$ cat config.mk
export PLATFORM = ihp-sg13g2
export DESIGN_NAME = imem_loader
export DESIGN_NICKNAME = d
export VERILOG_FILES = /design/src/rtl/imem_loader_pkg.sv /design/src/rtl/imem_loader_word_assembler.sv /design/src/rtl/imem_loader.sv
export SDC_FILE = /design/constraint.sdc
export NUM_CORES = 1
export LEC_CHECK = 0
export BUFFER_PORTS_ARGS = -buffer_cell sg13g2_buf_2
export CORE_ASPECT_RATIO = 1.75
export CORE_MARGIN = 20
export CORE_UTILIZATION = 40
export DETAILED_ROUTE_END_ITERATION = 8
export HOLD_SLACK_MARGIN = 0.06
export PLACE_DENSITY = 0.66
export SYNTH_ARGS = -nofsm -noshare
export SYNTH_HDL_FRONTEND = slang
export SYNTH_SLANG_ARGS = --single-unit
export TNS_END_PERCENT = 1
$ cat constraint.sdc
create_clock -name clk -period 1.5 [get_ports clk]
set_clock_uncertainty 0.2 [all_clocks]
set_input_delay 0.45 -clock clk [delete_from_list [all_inputs] [get_ports clk]]
set_output_delay 0.45 -clock clk [all_outputs]
set_load 0.02 [all_outputs]
$ cat src/rtl/imem_loader_pkg.sv
// Shared types and constants for the instruction-memory boot loader.
// Stream framing sizes and the loader state encoding live here.
package lib_loader;

  // Instruction memory depth, matching the single-cycle CPU's imem
  localparam int IMEM_ADDR_W    = 6;
  localparam int HDR_BYTES      = 2;
  localparam int BYTES_PER_WORD = 4;

  typedef enum logic [2:0] {
    S_LEN_HI,
    S_LEN_LO,
    S_DATA,
    S_CSUM,
    S_DONE,
    S_ERROR
  } loader_state;

endpackage

$ cat src/rtl/imem_loader_word_assembler.sv
// Packs accepted bytes MSB-first into 32-bit words.
// word/word_complete are valid in the cycle the 4th byte is offered.
module word_assembler
  import lib_loader::*;
(
  input  logic        clk,
  input  logic        reset,
  input  logic [7:0]  data,
  input  logic        accept,
  input  logic        clear,
  output logic [31:0] word,
  output logic        word_complete
);

  logic [23:0] shift_q;
  logic [1:0]  cnt_q;

  assign word          = {shift_q, data};
  assign word_complete = accept &&
                         (cnt_q == 2'(BYTES_PER_WORD - 1));

  always_ff @(posedge clk) begin
    if (reset || clear) begin
      shift_q <= '0;
      cnt_q   <= '0;
    end else if (accept) begin
      shift_q <= {shift_q[15:0], data};
      cnt_q   <= cnt_q + 2'd1;
    end
  end

endmodule

$ cat src/rtl/imem_loader.sv
// Boot loader: byte stream -> imem words, XOR-checked,
// holding the CPU in reset until a clean image is loaded.
module imem_loader
  import lib_loader::*;
#(
  parameter int ADDR_W = IMEM_ADDR_W,
  parameter int LEN_W  = 16
) (
  input  logic              clk,
  input  logic              reset,
  input  logic              rx_valid,
  input  logic [7:0]        rx_byte,
  output logic              rx_ready,
  output logic              imem_we,
  output logic [ADDR_W-1:0] imem_waddr,
  output logic [31:0]       imem_wdata,
  output logic              cpu_reset,
  output logic              done,
  output logic              error
);

  localparam logic [LEN_W-1:0] CAP = LEN_W'(2 ** ADDR_W);
  localparam logic [ADDR_W:0]  ONE = (ADDR_W + 1)'(1);

  loader_state      state;
  logic [7:0]       len_hi;
  logic [ADDR_W:0]  len_q;
  logic [ADDR_W:0]  word_cnt;
  logic [ADDR_W:0]  cnt_nxt;
  logic [7:0]       csum;
  logic [LEN_W-1:0] n_hdr;
  logic             xfer;
  logic             word_complete;
  logic [31:0]      word;

  assign rx_ready = !reset &&
                    (state != S_DONE) &&
                    (state != S_ERROR);
  assign xfer     = rx_valid && rx_ready;
  assign n_hdr    = LEN_W'({len_hi, rx_byte});
  assign cnt_nxt  = word_cnt + ONE;

  word_assembler u_asm (
    .clk           (clk),
    .reset         (reset),
    .data          (rx_byte),
    .accept        (xfer && (state == S_DATA)),
    .clear         (xfer && (state == S_LEN_LO)),
    .word          (word),
    .word_complete (word_complete)
  );

  always_ff @(posedge clk) begin
    if (reset) begin
      state      <= S_LEN_HI;
      len_hi     <= '0;
      len_q      <= '0;
      word_cnt   <= '0;
      csum       <= '0;
      imem_we    <= 1'b0;
      imem_waddr <= '0;
      imem_wdata <= '0;
      cpu_reset  <= 1'b1;
      done       <= 1'b0;
      error      <= 1'b0;
    end else begin
      imem_we   <= word_complete;
      done      <= (state == S_DONE);
      error     <= (state == S_ERROR);
      cpu_reset <= (state != S_DONE);
      if (word_complete) begin
        imem_waddr <= word_cnt[ADDR_W-1:0];
        imem_wdata <= word;
      end
      if (xfer) begin
        unique case (state)
          S_LEN_HI: begin
            len_hi <= rx_byte;
            state  <= S_LEN_LO;
          end
          S_LEN_LO: begin
            word_cnt <= '0;
            csum     <= '0;
            len_q    <= n_hdr[ADDR_W:0];
            if (n_hdr == '0)
              state <= S_CSUM;
            else if (n_hdr > CAP)
              state <= S_ERROR;
            else
              state <= S_DATA;
          end
          S_DATA: begin
            csum <= csum ^ rx_byte;
            if (word_complete) begin
              word_cnt <= cnt_nxt;
              if (cnt_nxt == len_q)
                state <= S_CSUM;
            end
          end
          S_CSUM: begin
            state <= (rx_byte == csum) ? S_DONE : S_ERROR;
          end
          default: ;
        endcase
      end
    end
  end

endmodule
==> metrics.sh, run 1 <==
WORST_SETUP_PATH_END_KIND='primary output'
N_ANTENNA_CELL=0
YOSYS_WARNINGS=1
CRIT_PATH_MAX_FANOUT=7
ROUTED_WL_MM=17.1
WORSTPATHARRIVAL_NS=0.82
TRITONCTS.NUM_BUFFERS=17
NUM-FILL-CELLS=1313
FINALWEIGHTEDCONGESTION=0.492
TIMING_MAX_TRANSITION_VIOLATIONS_FINAL=0
POSTSYNTHCELLCOUNT=536
FINAL.PERIOD_UTILIZATION_PCT=98.0
HP_CLASS='reg -> reg'
DETAILROUTE.VIA_COUNT=4066
SETUP_VIOL=0
ROUTE.ANTENNA.REMAINING_NETS=0
TOTALPOWERFINAL_mW=6.40
YOSYS_REGISTER_BITS=101
POST-ROUTE-DRC-COUNT=0
YOSYS.CELL_TYPES.COUNT=35
MEAN_ROUTED_WIRELENGTH_PER_CELL_UM=22.5
DETAILEDROUTE.FIRSTPASSITERATIONCOUNT=4
LAYOUT.CELLS.NON_FILLER=759
FAILED_CHECKS='fanout limit'
FIRST_GLOBAL_VIAS=4082
NUMBER_OF_MAX_FANOUT_VIOLATIONS_IN_THE_FINAL_REPORT=1
INITIAL_CORE_UTIL_PCT=40.9
TOTAL_DIE_AREA_SQ_MM=0.0372
POWER.DENSITY_CELL_AREA_mW_PER_MM2=554
GLOBAL_ROUTE.USAGE.TOTAL_PCT=6.54
PORT_BUFFERS=53
SEQ_AREA_SQ_MM=0.00495
TAP_CELLS=0
NUMBER_OF_NETS_IN_THE_FINAL_LAYOUT=761
VIA_PER_INST=5.36
YOSYSMOSTFREQUENTCELL='sg13g2_nand2_1'
CTS_TREE='built'
CELL_TOTAL_AFTER_PLACEMENT=733
SYNTH_LARGEST_AREA_CELL='sg13g2_dfrbpq_1'
POST_ROUTE_CELLS_DRIVE_ABOVE_1_SHARE_PCT=21.1
OUTCOME='complete, but fails checks'
ROWS=52
SYNTH.CELL_AREA_SQ_MM=0.00918
LAYOUT.CORE_UTILIZATION_PCT=51.4
MAX-SLEW-MARGIN-REL_PCT=89.6
TIME_THE_FINAL_WORST_PATH_NEEDS_WITH_I_O_DELAYS_AND_SETUP_NS=1.47
IOPINCOUNT=54
FP.COREAREA_SQ_MM=0.0225
RSZ0062_AT_GRT='false'
GRT_FIRST_PASS_WIRELENGTH_MM=27.3
IRDROPWORSTVDD_mV=8.14
SYNTH-MAIN-FF-CELL='sg13g2_dfrbpq_1'
CTS_SETUP_BUFFERS=0
NUMBER_OF_H_TREE_BRANCHING_LEVELS=4
AREA_DELTA_SYNTH_FINAL_PCT=25.8
CTSROOTBUFFERMASTER='sg13g2_buf_8'
NETLIST_TOP_CELLS_AREA='sg13g2_dfrbpq_1 54%, sg13g2_nand2_1 11%, sg13g2_a21oi_1 6.5%'
POST-SYNTH-TOP-AREA-FRACTION_PCT=53.9
LEAK_nW=737
MAX_CLOCK_FREQ_MHz=680
SETUP.WORST_PATH.CLASS='in -> out'
DETAILEDPLACEMENTHPWL_MM=13.5
AREA_USED_BY_MULTI_INPUT_COMBINATIONAL_LOGIC_SQ_MM=0.00354
CRITICAL_PATH_REQUIRED_NS=0.85
AVGSYNTHCELLAREA_SQ_UM=17.1
WIDTH_OF_THE_DIE_UM=155
WORST_SLEW_PIN_SLEW_NS=0.260
YOSYSSEQAREASHARE_PCT=53.9
HOLD_SLACK_NS=0.0955
GR-TOTAL-OVERFLOW=0
NUMBER_OF_ANTENNA_VIOLATIONS_AT_THE_FIRST_CHECK_IN_GLOBAL_ROUTING=0
MAXCAPVIOLCOUNT=0
CP-START-KIND='input port'
DR.FIRST_ITER.DRC_COUNT=242
DIE-HEIGHT_UM=240
PIN_COUNT_OF_THE_BIGGEST_NET_ENTERING_GLOBAL_ROUTING=17
MAXIMUM_NUMBER_OF_BUFFERS_FROM_CLOCK_ROOT_TO_SINK=2
YOSYS-TOP-CELLS-COUNT='139 x sg13g2_nand2_1, 101 x sg13g2_dfrbpq_1, 66 x sg13g2_a21oi_1, 21 x sg13g2_a21oi_2, 21 x sg13g2_nand2_2'
CTS.SINKS=101
FINALHOLDVIOLATIONS=0
CLK_LATENCY_NS=0.30
CLKTRANSATPATHREGS_NS=0.03
-- path summary, 6_finish.rpt --
path | start | end | slack [ns] | depth (start not counted)
hold reg to reg | imem_wdata[16]$_SDFFE_PP0P_ | imem_wdata[16]$_SDFFE_PP0P_ | 0.1 | 2
setup reg to reg | state[2]$_SDFFE_PP0P_ | word_cnt[1]$_SDFFE_PP0P_ | 0.10 | 7
setup / recovery | reset | rx_ready | 0.03 | 4
hold / removal | imem_wdata[16]$_SDFFE_PP0P_ | imem_wdata[16]$_SDFFE_PP0P_ | 0.1 | 2
-- critical path: stages --
cell and delay [ns]:
sg13g2_buf_2 0.08, sg13g2_buf_4 0.11, sg13g2_a21oi_2 0.07, sg13g2_buf_2 0.11
-- sequential cells by signal, summed over array words and instances, names as in the netlist --
| signal | flops |
|---|---|
| cpu_reset | 1 |
| csum | 8 |
| done | 1 |
| error | 1 |
| imem_waddr | 6 |
| imem_wdata | 32 |
| imem_we | 1 |
| len_hi | 8 |
| len_q | 7 |
| state | 3 |
| u_asm.cnt_q | 2 |
| u_asm.shift_q | 24 |
| word_cnt | 7 |
-- power by group --
part           internal [mW]  switching, mW
registers               3.69         0.0208
logic                 0.0996          0.167
clock network           1.62          0.804
total                   5.40          0.993
-- per-layer routing --
| metal | up-vias | wire length, um | GRT usage [%] |
|---|---|---|---|
| Metal1 | 2189 | - | - |
| Metal2 | 1785 | 10600 | 19.3 |
| Metal3 | 92 | 5970 | 8.09 |
| Metal4 | 0 | 502 | 0.123 |
| Metal5 | - | 0 | 0 |
-- cells in the final DEF, fill, tap and decap left out, types with 4 or more instances in the layout --
| master | instances |
|---|---|
| sg13g2_nand3_1 | 6 |
| sg13g2_and2_1 | 5 |
| sg13g2_o21ai_1 | 15 |
| sg13g2_a21oi_2 | 22 |
| sg13g2_inv_1 | 20 |
| sg13g2_nor2_1 | 18 |
| sg13g2_buf_2 | 70 |
| sg13g2_and3_1 | 6 |
| sg13g2_buf_1 | 53 |
| sg13g2_tiehi | 101 |
| sg13g2_or4_1 | 4 |
| sg13g2_a22oi_1 | 9 |
| sg13g2_nand2_1 | 139 |
| sg13g2_dfrbpq_1 | 99 |
| sg13g2_xor2_1 | 7 |
| sg13g2_xnor2_1 | 8 |
| sg13g2_nand2_2 | 21 |
| sg13g2_a21oi_1 | 65 |
| sg13g2_nand2b_1 | 17 |
| sg13g2_buf_16 | 18 |
| sg13g2_nor4_1 | 8 |
| sg13g2_buf_4 | 10 |
| sg13g2_buf_8 | 8 |
-- cell families (layout without fill, tap and decap cells) --
kind of cell / count (synthesis) / in the layout / share of synthesized area (%)
flip-flops: 101 / 101 / 53.9
AO/OA/AOI/OAI: 117 / 117 / 13.3
XOR/XNOR: 15 / 15 / 2.37
AND/OR/NAND/NOR: 244 / 244 / 22.9
buffers and inverters: 58 / 181 / 7.51
other: 1 / 101 / 0.0791
-- cell type report --
class	count	area share, %
Sequential cell	101	42.9
Multi-Input combinational cell	376	30.7
Timing Repair Buffer	142	12.3
Clock buffer	17	6.49
Tie cell	101	6.35
Inverter	11	0.786
Clock inverter	11	0.519
-- through the flow --
stage | setup TNS [ns] | setup WS, ns | cell area (sq um)
2_1_floorplan | -0.00632 | -0.00530 | 9960
3_3_place_gp | -4.63 | -0.121 | 10700
3_5_place_dp | -6.44 | -0.137 | 10700
4_1_cts | 0 | 0.0235 | 11500
5_1_grt | 0 | 0.00101 | 11500
6_report | 0 | 0.0296 | 11500
-- what timing repair did --
item | in CTS | in global routing
endpoints found under the hold margin | 0 | 0
setup endpoints to repair | 1 | 29
hold buffers | 0 | 0
gates resized for setup | 3 | 3
Power figures use the tool's default switching activity.
==> inputs of run 2 (changes only) <==
PLACE_DENSITY = 0.64   (was 0.66)
SETUP_SLACK_MARGIN = 0.05   (was unset)
SKIP_CTS_REPAIR_TIMING = 1   (was unset)
clock period = 1.7 ns   (was 1.5 ns; I/O delays follow)
==> metrics.sh, run 2 (same netlist as run 1, synthesis figures left out) <==
MAXCAPVIOLCOUNT=0  # unchanged
POST-ROUTE-DRC-COUNT=0  # unchanged
N_ANTENNA_CELL=0  # unchanged
DETAILEDROUTE.FIRSTPASSITERATIONCOUNT=4  # unchanged
NUMBER_OF_ANTENNA_VIOLATIONS_AT_THE_FIRST_CHECK_IN_GLOBAL_ROUTING=0  # unchanged
NUMBER_OF_H_TREE_BRANCHING_LEVELS=4  # unchanged
RSZ0062_AT_GRT='false'  # unchanged
FINAL_COMMON_CELL='sg13g2_nand2_1'  # unchanged
SETUP_VIOL=0  # unchanged
DIE-HEIGHT_UM=240  # unchanged
CLK_LATENCY_NS=0.30  # about the same
WORSTPATHARRIVAL_NS=0.82  # about the same
SETUP.WORST_PATH.CLASS='reg -> out'  # was in -> out
WIDTH_OF_THE_DIE_UM=155  # unchanged
TAP_CELLS=0  # unchanged
CTSROOTBUFFERMASTER='sg13g2_buf_8'  # unchanged
LARGESTREGISTERS='imem_wdata x32, u_asm.shift_q x24'  # unchanged
POWER.DENSITY_CELL_AREA_mW_PER_MM2=498  # was 554 mW/mm^2
FLIP_FLOP_COUNT_OF_THE_LARGEST_REGISTER_AFTER_LAYOUT=32  # unchanged
LARGEST-REGISTER='imem_wdata'  # unchanged
HIGHEST-SIGNAL-LAYER='Metal4'  # unchanged
MAX_CLOCK_FREQ_MHz=652
HP_CLASS='reg -> reg'  # unchanged
GR-TOTAL-OVERFLOW=0  # unchanged
HOLD_SLACK_NS=0.0957  # was 0.0955 ns
WORST_SLEW_PIN_SLEW_NS=0.210  # was 0.260 ns
TIME_THE_FINAL_WORST_PATH_NEEDS_WITH_I_O_DELAYS_AND_SETUP_NS=1.53
ROWS=52  # unchanged
FINALHOLDVIOLATIONS=0  # unchanged
CRITICAL_PATH_REQUIRED_NS=0.99  # was 0.85 ns
MAXIMUM_NUMBER_OF_BUFFERS_FROM_CLOCK_ROOT_TO_SINK=2  # unchanged
POST_ROUTE_CELLS_DRIVE_ABOVE_1_SHARE_PCT=19.2  # was 21.1%
NUMBER_OF_NETS_IN_THE_FINAL_LAYOUT=740  # was 761
OUTCOME='complete, but fails checks'  # unchanged
CTS.SINKS=101  # unchanged
PORT_BUFFERS=53  # unchanged
CRIT_PATH_MAX_FANOUT=8  # was 7
GRT_FIRST_PASS_WIRELENGTH_MM=26.0  # was 27.3 mm
VIA_PER_INST=5.33  # was 5.36
CLKTRANSATPATHREGS_NS=0.03  # about the same
NUM-FILL-CELLS=1331  # was 1313
FINAL_CELL_MIX='139 x sg13g2_nand2_1, 101 x sg13g2_tiehi, 100 x sg13g2_dfrbpq_1'  # was 139 x sg13g2_nand2_1, 101 x sg13g2_tiehi, 99 x sg13g2_dfrbpq_1
DETAILEDPLACEMENTHPWL_MM=12.8  # was 13.5 mm
INITIAL_CORE_UTIL_PCT=40.9  # unchanged
CTS_TREE='built'  # unchanged
GLOBAL_ROUTE.USAGE.TOTAL_PCT=6.22  # was 6.54%
CP-START-KIND='flip-flop'  # was input port
SEQ_AREA_SQ_MM=0.00495  # about the same
MIN-DELAY-START='imem_wdata[26]$_SDFFE_PP0P_'  # was imem_wdata[16]$_SDFFE_PP0P_
FINALWEIGHTEDCONGESTION=0.497  # was 0.492
TOTALPOWERFINAL_mW=5.62  # was 6.40 mW
AREA_DELTA_SYNTH_FINAL_PCT=22.9  # was 25.8%
TRITONCTS.NUM_BUFFERS=17  # unchanged
MEAN_ROUTED_WIRELENGTH_PER_CELL_UM=22.0  # was 22.5 um
TOTAL_DIE_AREA_SQ_MM=0.0372  # unchanged
ROUTED_WL_MM=16.2  # was 17.1 mm
IOPINCOUNT=54  # unchanged
METAL2_LENGTH_MM=10.1  # was 10.6 mm
ROUTE.ANTENNA.REMAINING_NETS=0  # unchanged
MAX-SLEW-MARGIN-REL_PCT=91.6  # was 89.6%
FP.COREAREA_SQ_MM=0.0225  # unchanged
TIMING_MAX_TRANSITION_VIOLATIONS_FINAL=0  # unchanged
PIN_COUNT_OF_THE_BIGGEST_NET_ENTERING_GLOBAL_ROUTING=17  # unchanged
FAILED_CHECKS='fanout limit'  # unchanged
DETAILROUTE.VIA_COUNT=3937  # was 4066
IRDROPWORSTVDD_mV=8.68  # was 8.14 mV
REG2REG_SLACK_NS=0.24  # was 0.10 ns
FINAL.PERIOD_UTILIZATION_PCT=90.3
WORST_SETUP_PATH_END_KIND='primary output'  # unchanged
AREA_USED_BY_MULTI_INPUT_COMBINATIONAL_LOGIC_SQ_MM=0.00354  # about the same
METAL3WIRELENGTH_MM=5.83  # was 5.97 mm
LEAK_nW=749  # was 737 nW
REGTOREGSTARTPOINT='state[2]$_SDFFE_PP0P_'  # unchanged
METAL4_WIRE_LENGTH_UM=336  # was 502 um
NUMBER_OF_MAX_FANOUT_VIOLATIONS_IN_THE_FINAL_REPORT=1  # unchanged
LAYOUT.CORE_UTILIZATION_PCT=50.3  # was 51.4%
CRITICAL_PATH.STARTPOINT='state[2]$_SDFFE_PP0P_'  # was reset
FIRST_GLOBAL_VIAS=4086  # was 4082
DR.FIRST_ITER.DRC_COUNT=148  # was 242
==> run 2: cell types whose count changed in the layout (fill, tap and decap cells not counted), sizes merged <==
cell / previous run / this run
buf: 159 / 138
==> run 2: report_power, final <==
| part | switching [mW] | internal (mW) | total (mW) |
|---|---|---|---|
| combinational | 0.140 | 0.0789 | 0.219 |
| clock | 0.705 | 1.43 | 2.13 |
| sequential | 0.0168 | 3.25 | 3.27 |
==> run 2: path summary, 6_finish.rpt <==
path | endpoint | cells after the start
max | rx_ready | 2
max reg2reg | imem_wdata[4]$_SDFFE_PP0P_ | 7
min | imem_wdata[26]$_SDFFE_PP0P_ | 2
min reg2reg | imem_wdata[26]$_SDFFE_PP0P_ | 2
==> run 2: through the flow <==
step	cells	cell area, sq um	setup slack, ns	setup TNS, ns
2_1_floorplan	636	9910	0.0802	0
5_1_grt	738	11300	0.0686	0
3_5_place_dp	710	10500	-0.0113	-0.0184
3_3_place_gp	710	10500	0.0176	0
4_1_cts	738	11300	0.0991	0
6_report	738	11300	0.165	0
==> run 2: layout make-up <==
class                           count  share of cell area [%]
Clock buffer                       17                    6.64
Clock inverter                     11                   0.531
Inverter                           11                   0.788
Multi-Input combinational cell    376                    31.3
Sequential cell                   101                    43.9
Tie cell                          101                    6.50
Timing Repair Buffer              121                    10.3
==> run 2: metal layers <==
metal   vias to the layer above  GRT usage (%)
Metal1                     2151              -
Metal2                     1733           18.0
Metal3                       53           8.07
Metal4                        0              0
Metal5                        -              0
==> run 2: worst max-delay path: stages, from the launching register on <==
cell             delay (ns)
sg13g2_dfrbpq_1        0.28
sg13g2_a21oi_1         0.13
sg13g2_buf_2           0.12
